This run uses the ASAP7 PDK with modified .lib files. The gates' delay, capacitance and power values were changed, so the results differ from those of the original ASAP7. The other PDK files (.lef, .gds, wire RC) are unchanged.

`src/rtl/clk_div_prog_if.sv`:
```
// Control/status bundle for the programmable clock divider: run request,
// config load, divided output and the strobes derived from it.
`timescale 1ns/1ps
interface clk_div_prog_if #(
  parameter int P_CNT_W = 16
);
  logic               en;
  logic               cfg_load;
  logic [P_CNT_W-1:0] cfg_div;
  logic [P_CNT_W-1:0] cfg_high;
  logic               clk_div;
  logic               rise;
  logic               fall;
  logic               period_end;
  logic               cfg_pending;
  logic               active;

  modport master (
    output en, cfg_load, cfg_div, cfg_high,
    input  clk_div, rise, fall, period_end, cfg_pending, active
  );

  modport slave (
    input  en, cfg_load, cfg_div, cfg_high,
    output clk_div, rise, fall, period_end, cfg_pending, active
  );
endinterface

```
`src/rtl/clk_div_prog.sv`:
```
// Runtime-programmable divider: period N >= 2, high time H in 0..N, with
// rise/fall/period-end strobes and config changes only at period boundaries.
`timescale 1ns/1ps
module clk_div_prog #(
  parameter int P_CNT_W        = 16,
  parameter int P_DIV_DEFAULT  = 2,
  parameter int P_HIGH_DEFAULT = 1,
  parameter int P_EN_DEFAULT   = 1
) (
  input  logic          i_clk,
  input  logic          i_rst,
  clk_div_prog_if.slave ctrl
);
  localparam logic [P_CNT_W-1:0] ONE       = P_CNT_W'(1);
  localparam logic [P_CNT_W-1:0] TWO       = P_CNT_W'(2);
  localparam logic [P_CNT_W-1:0] DIV_RST   = P_CNT_W'(P_DIV_DEFAULT);
  localparam logic [P_CNT_W-1:0] HIGH_RST  = P_CNT_W'(P_HIGH_DEFAULT);
  localparam logic               START_RST = (P_EN_DEFAULT != 0);

  typedef enum logic {ST_IDLE, ST_RUN} state_t;

  state_t             state_reg, state_next;
  logic [P_CNT_W-1:0] cnt_reg, cnt_next;
  logic [P_CNT_W-1:0] div_reg, div_next;
  logic [P_CNT_W-1:0] high_reg, high_next;
  logic [P_CNT_W-1:0] shadow_div_reg, shadow_div_next;
  logic [P_CNT_W-1:0] shadow_high_reg, shadow_high_next;
  logic               pending_reg, pending_next;
  logic               start_reg;
  logic               clk_div_reg, clk_div_next;
  logic               rise_reg, rise_next;
  logic               fall_reg, fall_next;
  logic               period_end_reg, period_end_next;
  logic [P_CNT_W-1:0] load_div, load_high;
  logic               at_end, apply_cfg;

  // Clamp at capture so the active config is always a legal N/H pair.
  always_comb begin
    load_div  = (ctrl.cfg_div < TWO) ? TWO : ctrl.cfg_div;
    load_high = (ctrl.cfg_high > load_div) ? load_div : ctrl.cfg_high;
  end

  assign at_end    = (state_reg == ST_RUN) && (cnt_reg == div_reg - ONE);
  // A load in the boundary cycle itself waits for the following boundary.
  assign apply_cfg = pending_reg && !ctrl.cfg_load &&
                     ((state_reg == ST_IDLE) || at_end);

  always_comb begin
    div_next         = div_reg;
    high_next        = high_reg;
    shadow_div_next  = shadow_div_reg;
    shadow_high_next = shadow_high_reg;
    pending_next     = pending_reg;
    if (apply_cfg) begin
      div_next     = shadow_div_reg;
      high_next    = shadow_high_reg;
      pending_next = 1'b0;
    end
    if (ctrl.cfg_load) begin
      shadow_div_next  = load_div;
      shadow_high_next = load_high;
      pending_next     = 1'b1;
    end
  end

  always_comb begin
    state_next = state_reg;
    cnt_next   = '0;
    case (state_reg)
      ST_IDLE: begin
        if (start_reg && ctrl.en) state_next = ST_RUN;
      end
      ST_RUN: begin
        if (at_end) begin
          if (!ctrl.en) state_next = ST_IDLE;
        end else begin
          cnt_next = cnt_reg + ONE;
        end
      end
      default: state_next = ST_IDLE;
    endcase
  end

  // Outputs are computed from the next count/config so they line up with cnt.
  always_comb begin
    clk_div_next    = 1'b0;
    rise_next       = 1'b0;
    fall_next       = 1'b0;
    period_end_next = 1'b0;
    if (state_next == ST_RUN) begin
      clk_div_next    = (cnt_next < high_next);
      rise_next       = (cnt_next == '0) && (high_next != '0) && !clk_div_reg;
      fall_next       = (cnt_next == high_next) && (high_next != '0) &&
                        (high_next < div_next);
      period_end_next = (cnt_next == div_next - ONE);
    end
  end

  always_ff @(posedge i_clk or posedge i_rst) begin
    if (i_rst) begin
      state_reg       <= ST_IDLE;
      cnt_reg         <= '0;
      div_reg         <= DIV_RST;
      high_reg        <= HIGH_RST;
      shadow_div_reg  <= DIV_RST;
      shadow_high_reg <= HIGH_RST;
      pending_reg     <= 1'b0;
      start_reg       <= START_RST;
      clk_div_reg     <= 1'b0;
      rise_reg        <= 1'b0;
      fall_reg        <= 1'b0;
      period_end_reg  <= 1'b0;
    end else begin
      state_reg       <= state_next;
      cnt_reg         <= cnt_next;
      div_reg         <= div_next;
      high_reg        <= high_next;
      shadow_div_reg  <= shadow_div_next;
      shadow_high_reg <= shadow_high_next;
      pending_reg     <= pending_next;
      start_reg       <= ctrl.en;
      clk_div_reg     <= clk_div_next;
      rise_reg        <= rise_next;
      fall_reg        <= fall_next;
      period_end_reg  <= period_end_next;
    end
  end

  assign ctrl.clk_div     = clk_div_reg;
  assign ctrl.rise        = rise_reg;
  assign ctrl.fall        = fall_reg;
  assign ctrl.period_end  = period_end_reg;
  assign ctrl.cfg_pending = pending_reg;
  assign ctrl.active      = (state_reg == ST_RUN);
endmodule

```
`src/flat_wrapper.sv`:
```
// flat-port wrapper written by rule: the top's interface ports become plain ports
module clk_div_prog_flat 
#(
  parameter int P_CNT_W        = 16,
  parameter int P_DIV_DEFAULT  = 2,
  parameter int P_HIGH_DEFAULT = 1,
  parameter int P_EN_DEFAULT   = 1
)
  (i_clk, i_rst, ctrl_en, ctrl_cfg_load, ctrl_cfg_div, ctrl_cfg_high, ctrl_clk_div, ctrl_rise, ctrl_fall, ctrl_period_end, ctrl_cfg_pending, ctrl_active);
  clk_div_prog_if #(.P_CNT_W(P_CNT_W)) ctrl_i ();
  input  logic i_clk;
  input  logic i_rst;
  input wire logic [$bits(ctrl_i.en)-1:0] ctrl_en;
  input wire logic [$bits(ctrl_i.cfg_load)-1:0] ctrl_cfg_load;
  input wire logic [$bits(ctrl_i.cfg_div)-1:0] ctrl_cfg_div;
  input wire logic [$bits(ctrl_i.cfg_high)-1:0] ctrl_cfg_high;
  output wire logic [$bits(ctrl_i.clk_div)-1:0] ctrl_clk_div;
  output wire logic [$bits(ctrl_i.rise)-1:0] ctrl_rise;
  output wire logic [$bits(ctrl_i.fall)-1:0] ctrl_fall;
  output wire logic [$bits(ctrl_i.period_end)-1:0] ctrl_period_end;
  output wire logic [$bits(ctrl_i.cfg_pending)-1:0] ctrl_cfg_pending;
  output wire logic [$bits(ctrl_i.active)-1:0] ctrl_active;
  assign ctrl_i.en = ctrl_en;
  assign ctrl_i.cfg_load = ctrl_cfg_load;
  assign ctrl_i.cfg_div = ctrl_cfg_div;
  assign ctrl_i.cfg_high = ctrl_cfg_high;
  assign ctrl_clk_div = ctrl_i.clk_div;
  assign ctrl_rise = ctrl_i.rise;
  assign ctrl_fall = ctrl_i.fall;
  assign ctrl_period_end = ctrl_i.period_end;
  assign ctrl_cfg_pending = ctrl_i.cfg_pending;
  assign ctrl_active = ctrl_i.active;
  clk_div_prog #(.P_CNT_W(P_CNT_W), .P_DIV_DEFAULT(P_DIV_DEFAULT), .P_HIGH_DEFAULT(P_HIGH_DEFAULT), .P_EN_DEFAULT(P_EN_DEFAULT)) u_core (.i_clk(i_clk), .i_rst(i_rst), .ctrl(ctrl_i));
endmodule
```
`config.mk`:
```
export PLATFORM = asap7
export DESIGN_NAME = clk_div_prog_flat
export DESIGN_NICKNAME = d
export VERILOG_FILES = /design/src/rtl/clk_div_prog_if.sv /design/src/rtl/clk_div_prog.sv /design/src/flat_wrapper.sv
export SDC_FILE = /design/constraint.sdc
export NUM_CORES = 1
export LEC_CHECK = 0
export BC_NLDM_LIB_FILES = /design/modified/asap7sc7p5t_AO_RVT_FF_nldm_211120.lib /design/modified/asap7sc7p5t_INVBUF_RVT_FF_nldm_220122.lib /design/modified/asap7sc7p5t_OA_RVT_FF_nldm_211120.lib /design/modified/asap7sc7p5t_SIMPLE_RVT_FF_nldm_211120.lib /design/modified/asap7sc7p5t_SEQ_RVT_FF_nldm_220123.lib
export BUFFER_PORTS_ARGS = -buffer_cell BUFx2_ASAP7_75t_R
export CAP_MARGIN = 5
export CORE_UTILIZATION = 60
export CORNER = BC
export CTS_CLUSTER_SIZE = 14
export DETAILED_ROUTE_END_ITERATION = 7
export PLACE_DENSITY = 0.8
export SETUP_SLACK_MARGIN = 40.0
export SLEW_MARGIN = 40
export SYNTH_ARGS = -nofsm -noshare
export SYNTH_HDL_FRONTEND = slang
export SYNTH_SLANG_ARGS = --single-unit
```
`constraint.sdc`:
```
# times in ps, capacitances in fF
create_clock -name i_clk -period 570 [get_ports i_clk]
set_input_delay 0 -clock i_clk [delete_from_list [all_inputs] [get_ports i_clk]]
set_output_delay 0 -clock i_clk [all_outputs]
set_load 2 [all_outputs]
```
`asap7_excerpts/config.mk`:
```
# Some lines of asap7/config.mk
# The design's config.mk overrides what is set with ?=.
export DONT_USE_CELLS          = *x1p*_ASAP7* *xp*_ASAP7*
export DONT_USE_CELLS          += SDF* ICG*
export IO_PLACER_H             ?= M4
export IO_PLACER_V             ?= M5
export MIN_ROUTING_LAYER       ?= M2
export MIN_CLK_ROUTING_LAYER   ?= M4
export MAX_ROUTING_LAYER       ?= M7
```
`asap7_excerpts/tech.lef`:
```
# Some lines of asap7/lef/asap7_tech_1x_201209.lef
LAYER M2
  TYPE ROUTING ;
  DIRECTION HORIZONTAL ;
  WIDTH 0.018 ;
  PITCH 0.045 0.036 ;
END M2
LAYER M3
  TYPE ROUTING ;
  DIRECTION VERTICAL ;
  PITCH 0.036 ;
  WIDTH 0.018 ;
END M3
LAYER M4
  TYPE ROUTING ;
  DIRECTION HORIZONTAL ;
  PITCH 0.048 ;
  WIDTH 0.024 ;
END M4
LAYER M5
  TYPE ROUTING ;
  DIRECTION VERTICAL ;
  PITCH 0.048 ;
  WIDTH 0.024 ;
END M5
LAYER M6
  TYPE ROUTING ;
  DIRECTION HORIZONTAL ;
  PITCH 0.064 ;
  WIDTH 0.032 ;
END M6
LAYER M7
  TYPE ROUTING ;
  DIRECTION VERTICAL ;
  PITCH 0.064 ;
  WIDTH 0.032 ;
  TYPE ROUTING ;
  DIRECTION VERTICAL ;
END M7
# Some lines of asap7/lef/asap7sc7p5t_28_R_1x_220121a.lef
SITE asap7sc7p5t
  CLASS CORE ;
  SIZE 0.054 BY 0.270 ;
END asap7sc7p5t
```
`asap7_excerpts/setRC.tcl`:
```
# Some lines of asap7/setRC.tcl
# Resistance in kohm and capacitance in fF, per um of wire. Final timing uses extracted values instead.
set_layer_rc -layer M2 -resistance 4.62311E-02 -capacitance 1.84542E-01
set_layer_rc -layer M3 -resistance 3.63251E-02 -capacitance 1.53955E-01
set_layer_rc -layer M4 -resistance 2.03083E-02 -capacitance 1.89434E-01
set_layer_rc -layer M5 -resistance 1.93005E-02 -capacitance 1.71593E-01
set_layer_rc -layer M6 -resistance 1.18619E-02 -capacitance 1.76146E-01
set_layer_rc -layer M7 -resistance 1.25311E-02 -capacitance 1.47030E-01
set_wire_rc -signal -resistance 3.23151E-02 -capacitance 1.73323E-01
set_wire_rc -clock -resistance 5.13971E-02 -capacitance 1.44549E-01
```
`asap7_excerpts/modified/cells.lib`:
```
/* Modified .lib (not the original ASAP7 values) */
/* An excerpt, not the whole library; the values are the modified ones that the flow read. Cells:
   for some kinds of gate, the type with the most instances after synthesis (run 1). It also covers
   part of the worst setup path after layout (run 1). Delay tables are given for some arcs of that
   path, cut to the rows and columns near its slews and loads. Where several tables fit an arc's
   edges, the slowest sets its delay; tables that set no delay on this path are left out. Further
   tables are examples, with their first few index points only. Units and nominal conditions, the
   same in each file, are given once. Everything else is left out. */
/* /design/modified/asap7sc7p5t_AO_RVT_FF_nldm_211120.lib (modified) */
library (asap7sc7p5t_AO_RVT_FF_nldm_211120) {
  delay_model : table_lookup;
  capacitive_load_unit (1,ff);
  leakage_power_unit : "1pW";
  time_unit : "1ps";
  voltage_unit : "1V";
  nom_voltage : 0.77;
  lu_table_template (delay_template_7x7_x1) {
    variable_1 : input_net_transition;
    variable_2 : total_output_net_capacitance;
  }
  cell (AO21x1_ASAP7_75t_R) {
    area : 0.08748;
    leakage_power () {
      value : 47.5688;
    }
    pin (Y) {
      direction : output;
      function : "(A1 * A2) + (B)";
    }
    pin (A1) {
      direction : input;
      capacitance : 0.514607;
      rise_capacitance : 0.514607;
      fall_capacitance : 0.507626;
    }
    pin (A2) {
      direction : input;
      capacitance : 0.526364;
      rise_capacitance : 0.526364;
      fall_capacitance : 0.526221;
    }
    pin (B) {
      direction : input;
      capacitance : 0.526604;
      rise_capacitance : 0.520259;
      fall_capacitance : 0.526604;
    }
  }
  cell (AOI221x1_ASAP7_75t_R) {
    area : 0.20412;
    pin (Y) {
      direction : output;
      function : "(!A1 * !B1 * !C) + (!A1 * !B2 * !C) + (!A2 * !B1 * !C) + (!A2 * !B2 * !C)";
      timing () {
        related_pin : "C";
        timing_sense : negative_unate;
        timing_type : combinational;
        when : "(A1 * !A2 * B1 * !B2)";
        cell_rise (delay_template_7x7_x1) {
          index_1 ("5, 10, 20, 40");
          index_2 ("0.72, 1.44");
          values ( \
            "11.2713, 14.7023", \
            "12.9023, 16.3971", \
            "16.0661, 20.0125", \
            "20.1624, 25.3018" \
          );
        }
      }
    }
    pin (A1) {
      direction : input;
      capacitance : 0.8098;
      rise_capacitance : 0.79564;
      fall_capacitance : 0.8098;
    }
    pin (A2) {
      direction : input;
      capacitance : 0.771658;
      rise_capacitance : 0.763375;
      fall_capacitance : 0.771658;
    }
    pin (B1) {
      direction : input;
      capacitance : 0.811788;
      rise_capacitance : 0.798849;
      fall_capacitance : 0.811788;
    }
    pin (B2) {
      direction : input;
      capacitance : 0.777874;
      rise_capacitance : 0.770197;
      fall_capacitance : 0.777874;
    }
    pin (C) {
      direction : input;
      capacitance : 0.791273;
      rise_capacitance : 0.791273;
      fall_capacitance : 0.790298;
    }
  }
}
/* /design/modified/asap7sc7p5t_INVBUF_RVT_FF_nldm_220122.lib (modified) */
library (asap7sc7p5t_INVBUF_RVT_FF_nldm_211120) {
  lu_table_template (delay_template_7x7_x1) {
    variable_1 : input_net_transition;
    variable_2 : total_output_net_capacitance;
  }
  cell (BUFx2_ASAP7_75t_R) {
    area : 0.0729;
    leakage_power () {
      value : 40.8799;
    }
    pin (Y) {
      direction : output;
      function : "A";
    }
    pin (A) {
      direction : input;
      capacitance : 0.703991;
      rise_capacitance : 0.703991;
      fall_capacitance : 0.703581;
    }
  }
  cell (BUFx6f_ASAP7_75t_R) {
    area : 0.1458;
    pin (Y) {
      direction : output;
      function : "A";
      timing () {
        related_pin : "A";
        timing_sense : positive_unate;
        timing_type : combinational;
        cell_fall (delay_template_7x7_x1) {
          index_1 ("10, 20, 40");
          index_2 ("23.04, 46.08");
          values ( \
            "27.3425, 38.5276", \
            "31.0297, 42.2445", \
            "36.7598, 48.0138" \
          );
        }
      }
    }
    pin (A) {
      direction : input;
      capacitance : 1.62646;
      rise_capacitance : 1.62646;
      fall_capacitance : 1.62214;
    }
  }
  cell (INVx1_ASAP7_75t_R) {
    area : 0.04374;
    leakage_power () {
      value : 15.6558;
    }
    pin (Y) {
      direction : output;
      function : "!A";
      timing () {
        related_pin : "A";
        timing_sense : negative_unate;
        timing_type : combinational;
        cell_rise (delay_template_7x7_x1) {
          index_1 ("20, 40, 80");
          index_2 ("2.88, 5.76, 11.52");
          values ( \
            "17.6817, 26.0457, 42.5829", \
            "23.5848, 33.6695, 50.4688", \
            "31.7471, 45.3236, 65.6629" \
          );
        }
      }
    }
    pin (A) {
      direction : input;
      capacitance : 0.717902;
      rise_capacitance : 0.717862;
      fall_capacitance : 0.717902;
    }
  }
}
/* /design/modified/asap7sc7p5t_OA_RVT_FF_nldm_211120.lib (modified) */
library (asap7sc7p5t_OA_RVT_FF_nldm_211120) {
  lu_table_template (delay_template_7x7_x1) {
    variable_1 : input_net_transition;
    variable_2 : total_output_net_capacitance;
  }
  cell (OA21x2_ASAP7_75t_R) {
    area : 0.10206;
    leakage_power () {
      value : 79.3233;
    }
    pin (Y) {
      direction : output;
      function : "(A1 * B) + (A2 * B)";
      timing () {
        related_pin : "A1";
        timing_sense : positive_unate;
        timing_type : combinational;
        cell_rise (delay_template_7x7_x1) {
          index_1 ("5, 10");
          index_2 ("1.44, 2.88");
          values ( \
            "16.8847, 19.6166", \
            "18.4624, 21.195" \
          );
        }
      }
    }
    pin (A1) {
      direction : input;
      capacitance : 0.704927;
      rise_capacitance : 0.695537;
      fall_capacitance : 0.704927;
    }
    pin (A2) {
      direction : input;
      capacitance : 0.739279;
      rise_capacitance : 0.739279;
      fall_capacitance : 0.7392;
    }
    pin (B) {
      direction : input;
      capacitance : 0.725406;
      rise_capacitance : 0.725406;
      fall_capacitance : 0.717347;
    }
  }
}
/* /design/modified/asap7sc7p5t_SIMPLE_RVT_FF_nldm_211120.lib (modified) */
library (asap7sc7p5t_SIMPLE_RVT_FF_nldm_250407) {
  lu_table_template (delay_template_7x7) {
    variable_1 : input_net_transition;
    variable_2 : total_output_net_capacitance;
  }
  power_lut_template (power_template_7x7) {
    variable_1 : input_transition_time;
    variable_2 : total_output_net_capacitance;
  }
  cell (AND3x1_ASAP7_75t_R) {
    area : 0.08748;
    cell_leakage_power : 45.7824;
    leakage_power () {
      value : 45.7824;
    }
    pin (Y) {
      direction : output;
      function : "(A * B * C)";
      internal_power () {
        related_pin : "C";
        rise_power (power_template_7x7) {
          index_1 ("5, 10");
          index_2 ("0.72, 1.44");
          values ( \
            "0.564915, 0.580256", \
            "0.548257, 0.563433" \
          );
        }
      }
    }
    pin (A) {
      direction : input;
      capacitance : 0.58799;
      rise_capacitance : 0.58718;
      fall_capacitance : 0.58799;
    }
    pin (B) {
      direction : input;
      capacitance : 0.551202;
      rise_capacitance : 0.551202;
      fall_capacitance : 0.541148;
    }
    pin (C) {
      direction : input;
      capacitance : 0.580875;
      rise_capacitance : 0.580875;
      fall_capacitance : 0.57013;
    }
  }
  cell (AND5x1_ASAP7_75t_R) {
    area : 0.11664;
    pin (Y) {
      direction : output;
      function : "(A * B * C * D * E)";
      timing () {
        related_pin : "D";
        timing_sense : positive_unate;
        timing_type : combinational;
        cell_rise (delay_template_7x7) {
          index_1 ("20, 40");
          index_2 ("5.76, 11.52");
          values ( \
            "42.3063, 57.2643", \
            "44.2984, 59.3072" \
          );
        }
      }
    }
    pin (A) {
      direction : input;
      capacitance : 0.509203;
      rise_capacitance : 0.507523;
      fall_capacitance : 0.509203;
    }
    pin (B) {
      direction : input;
      capacitance : 0.468935;
      rise_capacitance : 0.468935;
      fall_capacitance : 0.459817;
    }
    pin (C) {
      direction : input;
      capacitance : 0.467663;
      rise_capacitance : 0.467663;
      fall_capacitance : 0.457733;
    }
    pin (D) {
      direction : input;
      capacitance : 0.467374;
      rise_capacitance : 0.467374;
      fall_capacitance : 0.456899;
    }
    pin (E) {
      direction : input;
      capacitance : 0.504365;
      rise_capacitance : 0.504365;
      fall_capacitance : 0.493107;
    }
  }
  cell (MAJx2_ASAP7_75t_R) {
    area : 0.13122;
    cell_leakage_power : 93.9919;
    leakage_power () {
      value : 93.9919;
    }
    pin (Y) {
      direction : output;
      function : "(A * B) + (A * C) + (B * C)";
      timing () {
        related_pin : "A";
        timing_sense : positive_unate;
        timing_type : combinational;
        cell_rise (delay_template_7x7) {
          index_1 ("5, 10");
          index_2 ("1.44, 2.88, 5.76");
          values ( \
            "20.9322, 24.1708, 29.7109", \
            "22.7515, 25.985, 31.5116" \
          );
        }
      }
    }
    pin (A) {
      direction : input;
      capacitance : 0.607282;
      rise_capacitance : 0.607282;
      fall_capacitance : 0.607;
    }
    pin (B) {
      direction : input;
      capacitance : 1.15064;
      rise_capacitance : 1.14048;
      fall_capacitance : 1.15064;
    }
    pin (C) {
      direction : input;
      capacitance : 0.990895;
      rise_capacitance : 0.988549;
      fall_capacitance : 0.990895;
    }
  }
  cell (NAND2x1_ASAP7_75t_R) {
    area : 0.08748;
    cell_leakage_power : 46.7346;
    leakage_power () {
      value : 46.7346;
    }
    pin (Y) {
      direction : output;
      function : "(!A) + (!B)";
      timing () {
        related_pin : "B";
        timing_sense : negative_unate;
        timing_type : combinational;
        cell_fall (delay_template_7x7) {
          index_1 ("10, 20, 40");
          index_2 ("0.72, 1.44");
          values ( \
            "7.58181, 9.81716", \
            "9.18229, 12.1496", \
            "10.9969, 14.979" \
          );
        }
      }
    }
    pin (A) {
      direction : input;
      capacitance : 0.949502;
      rise_capacitance : 0.949502;
      fall_capacitance : 0.919873;
    }
    pin (B) {
      direction : input;
      capacitance : 0.950884;
      rise_capacitance : 0.949467;
      fall_capacitance : 0.950884;
    }
  }
  cell (NOR2x1_ASAP7_75t_R) {
    area : 0.08748;
    cell_leakage_power : 44.9554;
    leakage_power () {
      value : 44.9554;
    }
    pin (Y) {
      direction : output;
      function : "(!A * !B)";
      timing () {
        related_pin : "A";
        timing_sense : negative_unate;
        timing_type : combinational;
        cell_rise (delay_template_7x7) {
          index_1 ("5, 10");
          index_2 ("0.72, 1.44, 2.88");
          values ( \
            "6.10934, 7.81028, 11.1371", \
            "7.20671, 8.96194, 12.3054" \
          );
        }
      }
    }
    pin (A) {
      direction : input;
      capacitance : 1.10033;
      rise_capacitance : 1.06328;
      fall_capacitance : 1.10033;
    }
    pin (B) {
      direction : input;
      capacitance : 1.11523;
      rise_capacitance : 1.11523;
      fall_capacitance : 1.11325;
    }
  }
  cell (OR3x1_ASAP7_75t_R) {
    area : 0.08748;
    cell_leakage_power : 74.2628;
    leakage_power () {
      value : 74.2628;
    }
    pin (Y) {
      direction : output;
      function : "(A) + (B) + (C)";
    }
    pin (A) {
      direction : input;
      capacitance : 0.797508;
      rise_capacitance : 0.797508;
      fall_capacitance : 0.79601;
    }
    pin (B) {
      direction : input;
      capacitance : 0.748088;
      rise_capacitance : 0.733781;
      fall_capacitance : 0.748088;
    }
    pin (C) {
      direction : input;
      capacitance : 0.788447;
      rise_capacitance : 0.772459;
      fall_capacitance : 0.788447;
    }
  }
  cell (OR5x1_ASAP7_75t_R) {
    area : 0.11664;
    pin (Y) {
      direction : output;
      function : "(A) + (B) + (C) + (D) + (E)";
      timing () {
        related_pin : "B";
        timing_sense : positive_unate;
        timing_type : combinational;
        cell_fall (delay_template_7x7) {
          index_1 ("10, 20");
          index_2 ("2.88, 5.76");
          values ( \
            "38.0067, 46.7542", \
            "40.1272, 48.8931" \
          );
        }
      }
    }
    pin (A) {
      direction : input;
      capacitance : 0.692155;
      rise_capacitance : 0.692155;
      fall_capacitance : 0.689832;
    }
    pin (B) {
      direction : input;
      capacitance : 0.637423;
      rise_capacitance : 0.623522;
      fall_capacitance : 0.637423;
    }
    pin (C) {
      direction : input;
      capacitance : 0.634978;
      rise_capacitance : 0.620403;
      fall_capacitance : 0.634978;
    }
    pin (D) {
      direction : input;
      capacitance : 0.635474;
      rise_capacitance : 0.619766;
      fall_capacitance : 0.635474;
    }
    pin (E) {
      direction : input;
      capacitance : 0.685212;
      rise_capacitance : 0.668504;
      fall_capacitance : 0.685212;
    }
  }
  cell (TIEHIx1_ASAP7_75t_R) {
    area : 0.04374;
    cell_leakage_power : 0.553501;
    leakage_power () {
      value : 0.553501;
    }
    pin (H) {
      direction : output;
      function : "1";
    }
  }
  cell (XNOR2x2_ASAP7_75t_R) {
    area : 0.16038;
    cell_leakage_power : 162.083;
    leakage_power () {
      value : 162.083;
    }
    pin (Y) {
      direction : output;
      function : "(A * B) + (!A * !B)";
      timing () {
        related_pin : "A";
        timing_sense : non_unate;
        timing_type : combinational;
        cell_rise (delay_template_7x7) {
          index_1 ("20, 40");
          index_2 ("1.44, 2.88");
          values ( \
            "24.152, 26.4446", \
            "27.0913, 29.3836" \
          );
        }
      }
      internal_power () {
        related_pin : "B";
        rise_power (power_template_7x7) {
          index_1 ("5, 10, 20");
          index_2 ("1.44, 2.88");
          values ( \
            "2.57533, 2.61597", \
            "2.55073, 2.58894", \
            "2.53582, 2.57479" \
          );
        }
      }
    }
    pin (A) {
      direction : input;
      capacitance : 1.0606;
      rise_capacitance : 1.05431;
      fall_capacitance : 1.0606;
    }
    pin (B) {
      direction : input;
      capacitance : 0.994053;
      rise_capacitance : 0.994053;
      fall_capacitance : 0.899853;
    }
  }
}
/* /design/modified/asap7sc7p5t_SEQ_RVT_FF_nldm_220123.lib (modified) */
library (asap7sc7p5t_SEQ_RVT_FF_nldm_220123) {
  lu_table_template (delay_template_7x7) {
    variable_1 : input_net_transition;
    variable_2 : total_output_net_capacitance;
  }
  power_lut_template (passive_power_template_7x1) {
    variable_1 : input_transition_time;
  }
  cell (DFFASRHQNx1_ASAP7_75t_R) {
    area : 0.37908;
    leakage_power () {
      value : 167.79;
    }
    pin (QN) {
      direction : output;
      function : "IQN";
      timing () {
        related_pin : "CLK";
        timing_sense : non_unate;
        timing_type : rising_edge;
        cell_rise (delay_template_7x7) {
          index_1 ("20, 40");
          index_2 ("2.88, 5.76, 11.52");
          values ( \
            "73.79, 87.9213, 112.002", \
            "79.5253, 93.6556, 117.727" \
          );
        }
      }
    }
    pin (CLK) {
      direction : input;
      capacitance : 0.417616;
      rise_capacitance : 0.417616;
      fall_capacitance : 0.417455;
      internal_power () {
        when : "(!D * !RESETN * !SETN * !QN)";
        rise_power (passive_power_template_7x1) {
          index_1 ("5, 10, 20");
          values ( \
            "0.38133, 0.375812, 0.370468" \
          );
        }
      }
    }
    pin (D) {
      direction : input;
      capacitance : 0.517446;
      rise_capacitance : 0.517446;
      fall_capacitance : 0.515024;
    }
    pin (RESETN) {
      direction : input;
      capacitance : 0.666414;
      rise_capacitance : 0.666414;
      fall_capacitance : 0.664251;
    }
    pin (SETN) {
      direction : input;
      capacitance : 0.966502;
      rise_capacitance : 0.964551;
      fall_capacitance : 0.966502;
    }
    ff (IQN,IQNN) {
      clear : "!SETN";
      clocked_on : "CLK";
      next_state : "!D";
      preset : "!RESETN";
    }
  }
}
```
The following results are with the modified .lib, not the original.
* Yosys cells after proc, flatten, opt, wreduce, memory -nomap -nowiden *
Index checks and enable logic that the tools add are counted.

word-level totals
  register bits after elaboration = 87
  bits in latches = 0
  memory bits (writable) = 0
  ROM bits = 0
  input bits = 36
  output and inout port bits = 6
  memories = 0

operators by class
  add/sub/neg operators = 3
  multiply operators = 0
  div/mod/pow operators = 0
  order comparisons = 4
  equal/unequal tests = 3
  shifts and indexed selects = 0
  mux-type cells = 16
  bitwise gates (word level) = 1
  reduce and logical (&&, ||, !) cells = 14

operators by type and width
  cell                   number
  $mux 16                6
  $eq 16x16->1           3
  $lt 16x16->1           2
  $sub 16x1->16 const B  2
  $add 16x1->16 const B  1
  $gt 16x16->1           1
  $logic_not 16->1       1
  $lt 16x2->1 const B    1
  $reduce_bool 16->1     1
  $mux 1                 9
  $logic_and 1x1->1      8
  $logic_not 1->1        2
  $pmux 1 s2             1
  $reduce_bool 2->1      1
  $logic_or 1x1->1       1
  $not 1->1              1

* Logic depth before layout (Yosys ltp) *
Gate-level depths: netlist (run 1).

  depth after elaboration = 10
  gate-level depth with buffers = 17

* Worst setup path before layout (run 1) *
OpenSTA, ideal clock, no wires.

  path type = reg-to-reg
  start point = reg u_core.div_reg[2]
  end point = reg u_core.period_end_reg (netlist: u_core.ctrl.period_end)
  library setup time = 22.6 ps
  arrival = 468.2 ps
  data required time = 547.4 ps
  slack = 79.2 ps
  stages on the path, launching flop included = 16
  period minus slack after synthesis = 490.8 ps
  cell sequence = DFFASRHQNx1 > AND5x2 > AND3x1 > BUFx6f > XNOR2x2 > OR4x1 > OR3x2 > AO21x1 > BUFx6f > BUFx12f > AO21x2 > OR2x2 > OA211x2 > OR5x1 > OR4x1 > AOI211x1

between the ends
  longest elaborated chain between the ends = 9

RTL lines
  what                        RTL line             text
  start: declaration          clk_div_prog.sv:24   logic [P_CNT_W-1:0] div_reg, div_next;
  start signal: assignment    clk_div_prog.sv:116  div_reg <= div_next;
  $sub 16x1->16               clk_div_prog.sv:43   assign at_end = (state_reg == ST_RUN) && (cnt_reg == div_reg - ONE);
  $eq 16x16->1                clk_div_prog.sv:43
  $logic_and 1x1->1           clk_div_prog.sv:43
  $logic_or 1x1->1            clk_div_prog.sv:46   ((state_reg == ST_IDLE) || at_end);
  $logic_and 1x1->1           clk_div_prog.sv:45   assign apply_cfg = pending_reg && !ctrl.cfg_load &&
  $mux 16                     clk_div_prog.sv:54   if (apply_cfg) begin
  $sub 16x1->16               clk_div_prog.sv:95   period_end_next = (cnt_next == div_next - ONE);
  $eq 16x16->1                clk_div_prog.sv:95
  $mux 1 (*)                  clk_div_prog.sv:90   if (state_next == ST_RUN) begin
  via u_core.period_end_next  clk_div_prog.sv:33   logic period_end_reg, period_end_next;
  end signal: assignment      clk_div_prog.sv:125  period_end_reg <= period_end_next;
  end: declaration            clk_div_prog.sv:33

The timed path passes the listed nets; every way through them passes the cells marked *.
A chain may end at the register's enable or synchronous reset.

* Worst setup path in the final report (run 1) *
  start point = reg u_core.div_reg[0]
  end point = reg u_core.fall_reg (netlist: u_core.ctrl.fall)

between the ends
  longest elaborated chain between the ends = 10

RTL lines
  what                                                  RTL line             text
  $sub 16x1->16 (*)                                     clk_div_prog.sv:43
  $eq 16x16->1 (*)                                      clk_div_prog.sv:43
  $logic_and 1x1->1 (*)                                 clk_div_prog.sv:43
  $logic_or 1x1->1 (*)                                  clk_div_prog.sv:46
  $logic_and 1x1->1 (*)                                 clk_div_prog.sv:45
  $mux 16 (*)                                           clk_div_prog.sv:54
  via u_core.high_next[3]                               clk_div_prog.sv:25   logic [P_CNT_W-1:0] high_reg, high_next;
  branches (longest 2 deep; another with $lt 16x16->1)  -
  $logic_and 1x1->1 (*)                                 clk_div_prog.sv:93   fall_next = (cnt_next == high_next) && (high_next != '0) &&
  $mux 1 (*)                                            clk_div_prog.sv:90
  via u_core.fall_next                                  clk_div_prog.sv:32   logic fall_reg, fall_next;
  end signal: assignment                                clk_div_prog.sv:124  fall_reg <= fall_next;
  end: declaration                                      clk_div_prog.sv:32

Mark *: on every way through the listed nets, which the timed path passes.

* Cells and area after synthesis (run 1), for the excerpt's cell types *
cells by type
  cell type                      number  area (sq um)
  DFFASRHQNx1                    87      32.980
  INVx1                          78      3.412
  XNOR2x2                        66      10.585
  AND3x1                         59      5.161
  NAND2x1                        53      4.636
  AO21x1                         51      4.461
  OA21x2                         42      4.287
  BUFx2                          42      3.062
  OR3x1                          21      1.837
  NOR2x1                         16      1.400
  MAJx2                          12      1.575
  AND5x1                         9       1.050
  OR5x1                          8       0.933
  BUFx6f                         4       0.583
  AOI221x1                       2       0.408
  TIEHIx1                        1       0.044
  types not in the excerpt (28)  222     27.760
  total                          773     104.174

* Cell delays on the worst setup path of the routed design (run 1) *
Loads are pin plus wire capacitance. Wire resistance can move a delay away from a plain table lookup.

launch
  path type = reg-to-reg
  clock arrival at the launching flip-flop = 59.6 ps

arc by arc
  cell type    pins       edge in and out  wire delay to the input (ps)  input slew (ps)  fanout  output load (fF)  arc delay (ps)
  DFFASRHQNx1  CLK -> QN  rise -> rise     0.0                           20.9             5       5.30              85.4
  AND5x2       A -> Y     rise -> rise     1.3                           62.2             9       7.20              38.8
  AND5x1       D -> Y     rise -> rise     0.7                           29.1             2       2.39              34.3
  XNOR2x2      B -> Y     rise -> fall     0.4                           21.2             2       1.98              29.0
  OR5x1        B -> Y     fall -> fall     0.3                           10.3             3       3.54              39.9
  OR3x2        B -> Y     fall -> fall     0.4                           27.5             7       6.82              38.4
  AO21x1       A2 -> Y    fall -> fall     0.8                           26.3             5       4.26              34.6
  BUFx6f       A -> Y     fall -> fall     0.3                           32.4             32      25.93             31.9
  AO21x1       A2 -> Y    fall -> fall     7.1                           41.0             4       3.05              34.3
  INVx1        A -> Y     fall -> rise     0.3                           24.1             4       3.71              21.1
  XNOR2x2      A -> Y     rise -> rise     0.7                           30.3             1       0.65              24.4
  AND5x1       B -> Y     rise -> rise     0.1                           7.6              1       1.47              27.3
  NAND2x1      B -> Y     rise -> fall     0.2                           15.3             1       0.77              8.6
  OR5x1        E -> Y     fall -> fall     0.0                           10.4             1       0.97              34.5
  AOI221x1     C -> Y     fall -> rise     0.1                           13.2             1       0.76              14.1

end of the path
  arrival = 568.8 ps
  data required time = 611.8 ps
  slack = 42.9 ps

The following results are with the modified .lib, not the original.
==> metrics.txt, run 1 <==
status=complete, no violations; Int Pwr=~1000 µW; Routed Antenna Nets=0; per-cell routed wire length=about 2.3 µm; Switching Power=469 µW; M4 WL=between 300 and 400 µm; Period minus WS final=527 ps; hold-critical path depth=6; critical path type=register to register; WP data arrival=about 570 ps; CTS tree=built; synthesized area per cell=roughly 0.13 µm²; RR Startpoint=u_core.div_reg[0]; Fin. Hold Viols=0; CP required=slightly above 600 ps; count of pins over their slew limit=0; via count=8458; Crit-path slowest cell=DFFASRHQNx1; Clock Power Share=around an eighth; VDD IR max=between 3000 and 4000 µV; Seq cells post-synth=87; asr flop ratio synth=100%; fmax=about 1.9 GHz; Die Width=approximately 15 µm; commonest non-fill, non-tap cell in the layout=BUFx2; number of antenna repair diodes=0; CTS Buf Count=9; Ys Warns=1; nets=1028; Worst Setup SP=u_core.div_reg[0]; Yosys cell types=44; crit share post-route=between 90% and 100%; Sw Ratio=around 31%; CP delay by family, top=simple AND/OR/NAND/NOR gates; drt total wl=around 2.5 mm; share of cells above drive strength 1=between 40% and 50%; Worst-path clk slew=22 ps; Worst Hold End=u_core.shadow_high_reg[14]; Port-buffer cells=41; core area=approximately 170 µm²; vias in the first global route=between 7000 and 8000; total congestion overflow=0; DR WL M3=~1.3 mm; hpwl dp=~1.8 mm; Flop pwr share=between 20% and 30%; combinational share of power=between 60 and 70%; Final Skew=5.15 ps; crit-path max cell delay=~85 ps; starting density of the core=61.3%; final-report setup violation count=0; FF-to-FF path depth=14; final setup TNS=0 ps; # H-tree levels=3; DRC Markers=0; pwr dens=roughly 12000 nW/µm²; GRT Overall Usage=between 10% and 20%; clock insertion delay at the later pin of the skew report=62 ps; Worst setup EP type=register; top_reg_cell synth=DFFASRHQNx1; clk buf depth=2; final core occ=about 72%; HP Class=input port to register; pin count of the biggest net entering global routing=roughly 50; Crit Path Max Fanout=32; Starting DRT DRC Count=205; worst-path cell chain=AND5x2, AND5x1, XNOR2x2, OR5x1, OR3x2, AO21x1, BUFx6f, AO21x1, INVx1, XNOR2x2, AND5x1, NAND2x1, OR5x1, AOI221x1; crit path buf inv count=2; drt via density=~7.7; area delta synth->final=16.8%; WL M2=around 800 µm; Max Cap Viol=0; most frequent cells in the layout=BUFx2 (156), DFFASRHQNx1 (87), TIEHIx1 (87); # IOs=between 40 and 50; leakage power figure=roughly 0.052 µW; r2r setup slk=approximately 43 ps; actual slew at the worst max-slew pin=around 160 ps; Slew headroom=between 40 and 50%; startpoint types=register; Seq/Total Area, Yosys=between 30% and 40%; RSZ-0062 raised after global routing=false; top layer reached by signal wires=M5; cell area after synthesis=between 100 and 150 µm²; routability cong.=~0.62; CTS sink count=87; DIE HEIGHT=about 15 µm; reg2reg end=u_core.ctrl.fall; full die area=230 µm²; min-delay src=ctrl_cfg_high[14]; first-pass GRT wire length=3.86 mm; fillers=779; Root Buffer=BUFx4; Row Count=48; Pre-antenna DRT Iters=4; Synth Instances=between 700 and 800
## power groups by stage
stage	logic, µW	clock network (µW)	registers (µW)
after global placement	892	0	369
after global routing	974	189	364
after floorplan	859	0	360
after CTS	931	183	362
final	955	183	361
after detailed placement	901	0	371
## layout make-up
class                      count  area (µm²)  area share [%]
multi-input combinational    553        63.3            52.0
inverter                      81        3.60            2.96
tap                           96        2.80            2.30
clock buffer                  15        1.92            1.58
sequential                    87        33.0            27.1
tie                           87        3.81            3.13
timing repair buffer         173        13.2            10.8
clock inverter                 1      0.0875          0.0719
## worst min-delay path, stage by stage
cell and delay, ps:
BUFx2 13, BUFx2 18, BUFx2 17, NAND2x1 10, OA211x2 19, AOI21x1 7
## layer usage
metal / vias up / track usage, %
M2: 4587 / 29.1
M1: 3055 / -
M5: 0 / 4.04
M4: 82 / 2.73
M6: 0 / 0
M3: 734 / 28.8
M7: - / 0
## synthesized netlist by cell type (6+ instances only)
cell,count,area [µm²]
AND2x2,27,2.36
AND3x1,59,5.16
AND4x1,16,1.63
AND5x1,9,1.05
AO21x1,51,4.46
AO221x1,8,1.17
AOI211x1,6,1.05
AOI21x1,21,2.45
AOI22x1,8,1.17
BUFx2,42,3.06
DFFASRHQNx1,87,33.0
INVx1,78,3.41
MAJx2,12,1.57
NAND2x1,53,4.64
NAND3x1,7,1.12
NOR2x1,16,1.40
NOR3x1,6,0.962
OA211x2,21,2.45
OA21x2,42,4.29
OAI21x1,19,2.22
OR2x2,14,1.22
OR3x1,21,1.84
OR4x1,15,1.53
OR5x1,8,0.933
XNOR2x2,66,10.6
XOR2x2,18,2.89
## through the flow
stage                     worst slack, ps  total power, µW  cells  instance area, µm²  hold slack (ps)
after floorplan                      79.2             1220    859                 108            -14.6
after global placement               51.8             1260    953                 110             1.49
after detailed placement             41.9             1270    953                 110             2.06
after CTS                            40.1             1480   1084                 121            0.429
after global routing                 40.9             1530   1093                 122            0.373
final                                42.9             1500   1093                 122             2.65
## logic make-up (layout without fill, tap and decap cells)
family | count (synthesis) | after routing | share of synthesized area, %
simple gates | 253 | 253 | 23.3
buf+inv | 132 | 270 | 7.56
xor+xnor | 84 | 84 | 12.9
flops | 87 | 87 | 31.7
fa+ha+maj | 12 | 12 | 1.51
compound gates | 204 | 204 | 23.0
other cells | 1 | 87 | 0.0420
## worst max-delay path by stage
stage	end	slack (ps)	cells past startpoint
6_report	u_core.ctrl.fall	43	14
4_1_cts	u_core.ctrl.fall	40	14
3_5_place_dp	u_core.ctrl.fall	42	14
5_1_grt	u_core.ctrl.fall	41	14
3_3_place_gp	u_core.ctrl.period_end	52	13
2_1_floorplan	u_core.ctrl.period_end	79	15
## timing repair
action	CTS	global route
setup endpoints to repair	2	3
setup buffers	1	5
pin swaps	0	1
hold buffers	114	0
endpoints found under the hold margin	89	0
gates resized for setup	0	1
cloned	0	0
Note: power is estimated with default switching activity, not from simulation.
==> run 2, diff against run 1 <==
- clock period: 570 -> 610 ps (I/O delays scaled with it)
The following results are with the modified .lib, not the original.
==> metrics.txt, run 2 (same netlist as run 1, synthesis figures left out) <==
number of antenna repair diodes=0; hpwl dp=roughly 1.8 mm; hold-critical path depth=6; final-report setup violation count=0; share of cells above drive strength 1=41.3%; Flop pwr share=between 20% and 30%; pwr dens=between 10000 and 15000 nW/µm²; via count=about 8400; count of pins over their slew limit=0; # H-tree levels=3; clock insertion delay at the later pin of the skew report=61 ps; routability cong.=roughly 0.65; status=complete, no violations; hold_buf cts=119; Die Width=15.2 µm; CTS Buf Count=9; DIE HEIGHT=15.2 µm; Post-CTS Setup Bufs=0; M4 usage in global routing=around 2.6%; Row Count=48; CP delay by family, top=simple AND/OR/NAND/NOR gates; DRC Markers=0; fmax=between 1.5 and 2 GHz; combinational share of power=64.2%; starting density of the core=between 60% and 70%; startpoint types=register; Crit-path slowest cell=DFFASRHQNx1; # IOs=42; crit-path max cell delay=93 ps; WP data arrival=about 600 ps; Period minus WS final=548 ps; Pre-antenna DRT Iters=4; total congestion overflow=0; CP required=653 ps; Routed Antenna Nets=0; FF-to-FF path depth=13; per-cell routed wire length=2.31 µm; Root Buffer=BUFx4; HP Class=input port to register; Fin. Hold Viols=0; RR Startpoint=u_core.div_reg[2]; Switching Power=approximately 440 µW; commonest non-fill, non-tap cell in the layout=BUFx2; Starting DRT DRC Count=between 200 and 250; pin count of the biggest net entering global routing=45; Top cell by count, worst path=XNOR2x2; logic depth of the worst path, buffers included=13; clk buf depth=2; Worst Setup SP=u_core.div_reg[2]; RSZ-0062 raised after global routing=false; crit share post-route=around nine tenths; Sw Ratio=between 30% and 40%; VDD IR max=3500 µV; Int Pwr=a little over 900 µW; full die area=between 200 and 250 µm²; Final Skew=4.39 ps; crit path buf inv count=1; Slew headroom=58.5%; critical path type=register to register; M2 track utilization from global routing=~28%; Port-buffer cells=41; final hold slack=3.11 ps; nets=roughly 1000; M3 usage=29.1%; Clock Power Share=a little over a tenth; CTS sink count=just under 90; Max Cap Viol=0; GRT Overall Usage=13.3%; gr busiest metal=M3; Worst-path clk slew=22 ps; actual slew at the worst max-slew pin=133 ps; drt total wl=2.52 mm; fillers=a little under 800; Resize count post-CTS=0; Crit Path Max Fanout=36; Worst setup EP type=register; CTS tree=built; vias in the first global route=approximately 7600; worst-path cell chain=AND5x2, AND3x1, XNOR2x2, OR4x1, OR3x2, AO21x1, BUFx3, AO221x1, XNOR2x2, XNOR2x2, OR3x1, OR4x1, AOI211x1; min-delay src=ctrl_cfg_high[7]; first-pass GRT wire length=roughly 3.8 mm; area delta synth->final=16.2%; leakage power figure=roughly 0.052 µW; most frequent cells in the layout=BUFx2 (161), DFFASRHQNx1 (87), TIEHIx1 (87); core area=about 170 µm²; final setup TNS=0 ps; drt via density=7.71
run 2: changes by cell type in the layout (fill, tap and decap cells not counted):
cell,before,now
BUFx2,156,161
BUFx12,3,1
BUFx3,13,8
INVx3,0,1
AND3x1,58,59
AND3x2,1,0
BUFx6f,5,4
run 2: cell type report:
type                       instances  area [µm²]  area share (%)
clock buffer                      14        1.55            1.28
clock inverter                     2       0.160           0.133
inverter                          81        3.60            2.98
multi-input combinational        553        63.3            52.3
sequential                        87        33.0            27.2
tap                               96        2.80            2.31
tie                               87        3.81            3.14
timing repair buffer             171        12.9            10.6
run 2: worst paths after layout:
check	to	slack (ps)
worst min-delay path	u_core.shadow_high_reg[7]	3
worst max register to register	u_core.ctrl.period_end	62
max in group asynchronous	u_core.div_reg[1]	482
min in group asynchronous	u_core.high_reg[0]	7
worst min register to register	u_core.shadow_high_reg[7]	53
worst max-delay path	u_core.ctrl.period_end	62
run 2: power by group through the flow:
stage	clock network [µW]	logic, µW	registers (µW)
finish	148	879	341
global route	155	897	344
CTS	148	867	340
detailed placement	0	841	347
global placement	0	832	346
floorplan	0	802	337
run 2: per-layer routing:
layer	wire, µm	vias to the layer above
M1	-	3051
M2	802	4573
M3	1340	707
M4	297	79
M5	85	0
M6	0	0
M7	0	-
run 2: worst register-to-register path, stage delays in order (launching register included):
cell and delay, ps:
DFFASRHQNx1 93, AND5x2 43, AND3x1 42, XNOR2x2 36, OR4x1 35, OR3x2 37
AO21x1 25, BUFx3 38, AO221x1 67, XNOR2x2 27, XNOR2x2 25, OR3x1 22
OR4x1 28, AOI211x1 14
run 2: metrics by stage:
step                      std cells  utilization [%]  setup slack (ps)  cell area (µm²)  total power (µW)
after floorplan                 859                -               119              108              1140
after global placement          952             64.7              87.2              110              1180
after detailed placement        952             64.7              77.5              110              1190
after CTS                      1087             70.8              74.8              120              1360
after global routing           1091             71.2              55.9              121              1400
final                          1091             71.2              62.4              121              1370
==> run 3, diff against run 2 <==
- HOLD_SLACK_MARGIN: not set -> 12.0
The following results are with the modified .lib, not the original.
==> metrics.txt, run 3 (same netlist as run 1, synthesis figures left out) <==
top layer reached by signal wires=M5; HP Class=input port to register; Root Buffer=BUFx4; FF-to-FF path depth=13; reg2reg end=u_core.ctrl.period_end; per-cell routed wire length=approximately 2.3 µm; Clock Power Share=10.8%; Period minus WS final=between 500 and 600 ps; pin count of the biggest net entering global routing=45; min-delay src=ctrl_cfg_high[1]; DR WL M3=between 1 and 1.5 mm; Port-buffer cells=41; number of antenna repair diodes=0; leakage power figure=roughly 0.052 µW; share of cells above drive strength 1=between 40% and 50%; drt via density=approximately 7.7; count of pins over their slew limit=0; hold-critical path depth=6; first-pass GRT wire length=around 3.9 mm; clock insertion delay at the later pin of the skew report=roughly 61 ps; fmax=about 1.8 GHz; startpoint types=register; Starting DRT DRC Count=203; routability cong.=between 0.6 and 0.7; Int Pwr=approximately 940 µW; Worst-path clk slew=roughly 23 ps; final core occ=about 72%; drt total wl=2.56 mm; vias in the first global route=roughly 7700; Sw Ratio=between 30% and 40%; Fin. Hold Viols=0; CTS sink count=87; Final WS setup=between 60 and 70 ps; nets=around 1000; status=complete, no violations; Worst Hold End=u_core.shadow_high_reg[1]; Switching Power=437 µW; Post-CTS Setup Bufs=0; Row Count=48; WL M2=between 800 and 900 µm; commonest non-fill, non-tap cell in the layout=BUFx2; Slew headroom=between 50% and 60%; RSZ-0062 raised after global routing=false; post-route non-filler standard cell count=~1100; RR Startpoint=u_core.div_reg[2]; most frequent cells in the layout=BUFx2 (183), DFFASRHQNx1 (87), TIEHIx1 (87); Cells after DPL=roughly 950; # H-tree levels=3; total congestion overflow=0; Crit Path Max Fanout=36; CP required=between 600 and 700 ps; actual slew at the worst max-slew pin=approximately 140 ps; starting density of the core=61.3%; WP data arrival=around 600 ps; Post-Place Setup Slack=77.5 ps; GRT Overall Usage=a little over an eighth; VDD IR max=~3500 µV; final-report setup violation count=0; # IOs=between 40 and 50; M4 WL=between 200 and 300 µm; area delta synth->final=17.7%; r2r setup slk=roughly 63 ps; Pre-antenna DRT Iters=4; Worst setup EP type=register; Max Cap Viol=0; final hold slack=between 15 and 20 ps; Routed Antenna Nets=0; crit share post-route=between 80% and 90%; via count=8538; DRC Markers=0; CTS tree=built; Final Skew=roughly 4.3 ps; Die Width=about 15 µm; CTS Buf Count=9; DIE HEIGHT=between 15 and 20 µm; combinational share of power=between 60% and 70%; final setup TNS=0 ps; full die area=between 200 and 250 µm²; critical path type=register to register; clk buf depth=2; hpwl dp=around 1.8 mm; pwr dens=between 10000 and 15000 nW/µm²; Flop pwr share=24.9%; core area=about 170 µm²
-- run 3: area by class of cell --
cell class / count / area (µm²)
multi-input cells: 553 / 63.3
fillers: 783 / 47.4
flip-flops and latches: 87 / 33.0
repair buffers: 193 / 14.5
tie cells: 87 / 3.81
inverters: 81 / 3.60
well taps: 96 / 2.80
clock buffers: 14 / 1.55
clock inverters: 2 / 0.160
-- run 3: timing repair --
| item | CTS | global route |
|---|---|---|
| hold endpoints to repair | 83 | 0 |
| gates resized for setup | 0 | 0 |
| hold buffers | 141 | 0 |
-- run 3: how the worst max path moves through the flow --
| stage | startpoint | end | slack [ps] | cells after the start |
|---|---|---|---|---|
| 6_report | u_core.div_reg[2] | u_core.ctrl.period_end | 63 | 13 |
| 5_1_grt | u_core.div_reg[2] | u_core.ctrl.fall | 56 | 14 |
| 4_1_cts | u_core.div_reg[2] | u_core.ctrl.period_end | 75 | 13 |
| 3_5_place_dp | u_core.div_reg[2] | u_core.ctrl.period_end | 78 | 13 |
| 3_3_place_gp | u_core.div_reg[2] | u_core.ctrl.period_end | 87 | 13 |
| 2_1_floorplan | u_core.div_reg[2] | u_core.ctrl.period_end | 119 | 15 |
-- run 3: worst max-delay path, stage by stage (launching register included) --
cell and delay [ps]:
DFFASRHQNx1 94, AND5x2 43, AND3x1 41, XNOR2x2 35
OR4x1 34, OR3x2 37, AO21x1 23, BUFx3 37
AO221x1 54, XNOR2x2 27, XNOR2x2 25, OR3x1 22
OR4x1 27, AOI211x1 13
-- run 3: through the flow --
stage	power (µW)	instance area [µm²]
floorplan	1140	108
global placement	1180	110
global route	1400	123
CTS	1360	122
finish	1370	123
detailed placement	1190	110
-- run 3: metal layers --
| layer | global-route usage, % | vias up |
|---|---|---|
| M7 | 0 | - |
| M6 | 0 | 0 |
| M5 | 3.82 | 0 |
| M4 | 2.67 | 57 |
| M3 | 29.7 | 683 |
| M2 | 29.0 | 4703 |
| M1 | - | 3095 |
-- run 3: power groups by stage --
stage | combinational, µW | sequential [µW] | clock [µW]
detailed placement | 841 | 347 | 0
global route | 904 | 345 | 155
finish | 884 | 342 | 148
floorplan | 802 | 337 | 0
CTS | 873 | 340 | 148
global placement | 832 | 346 | 0
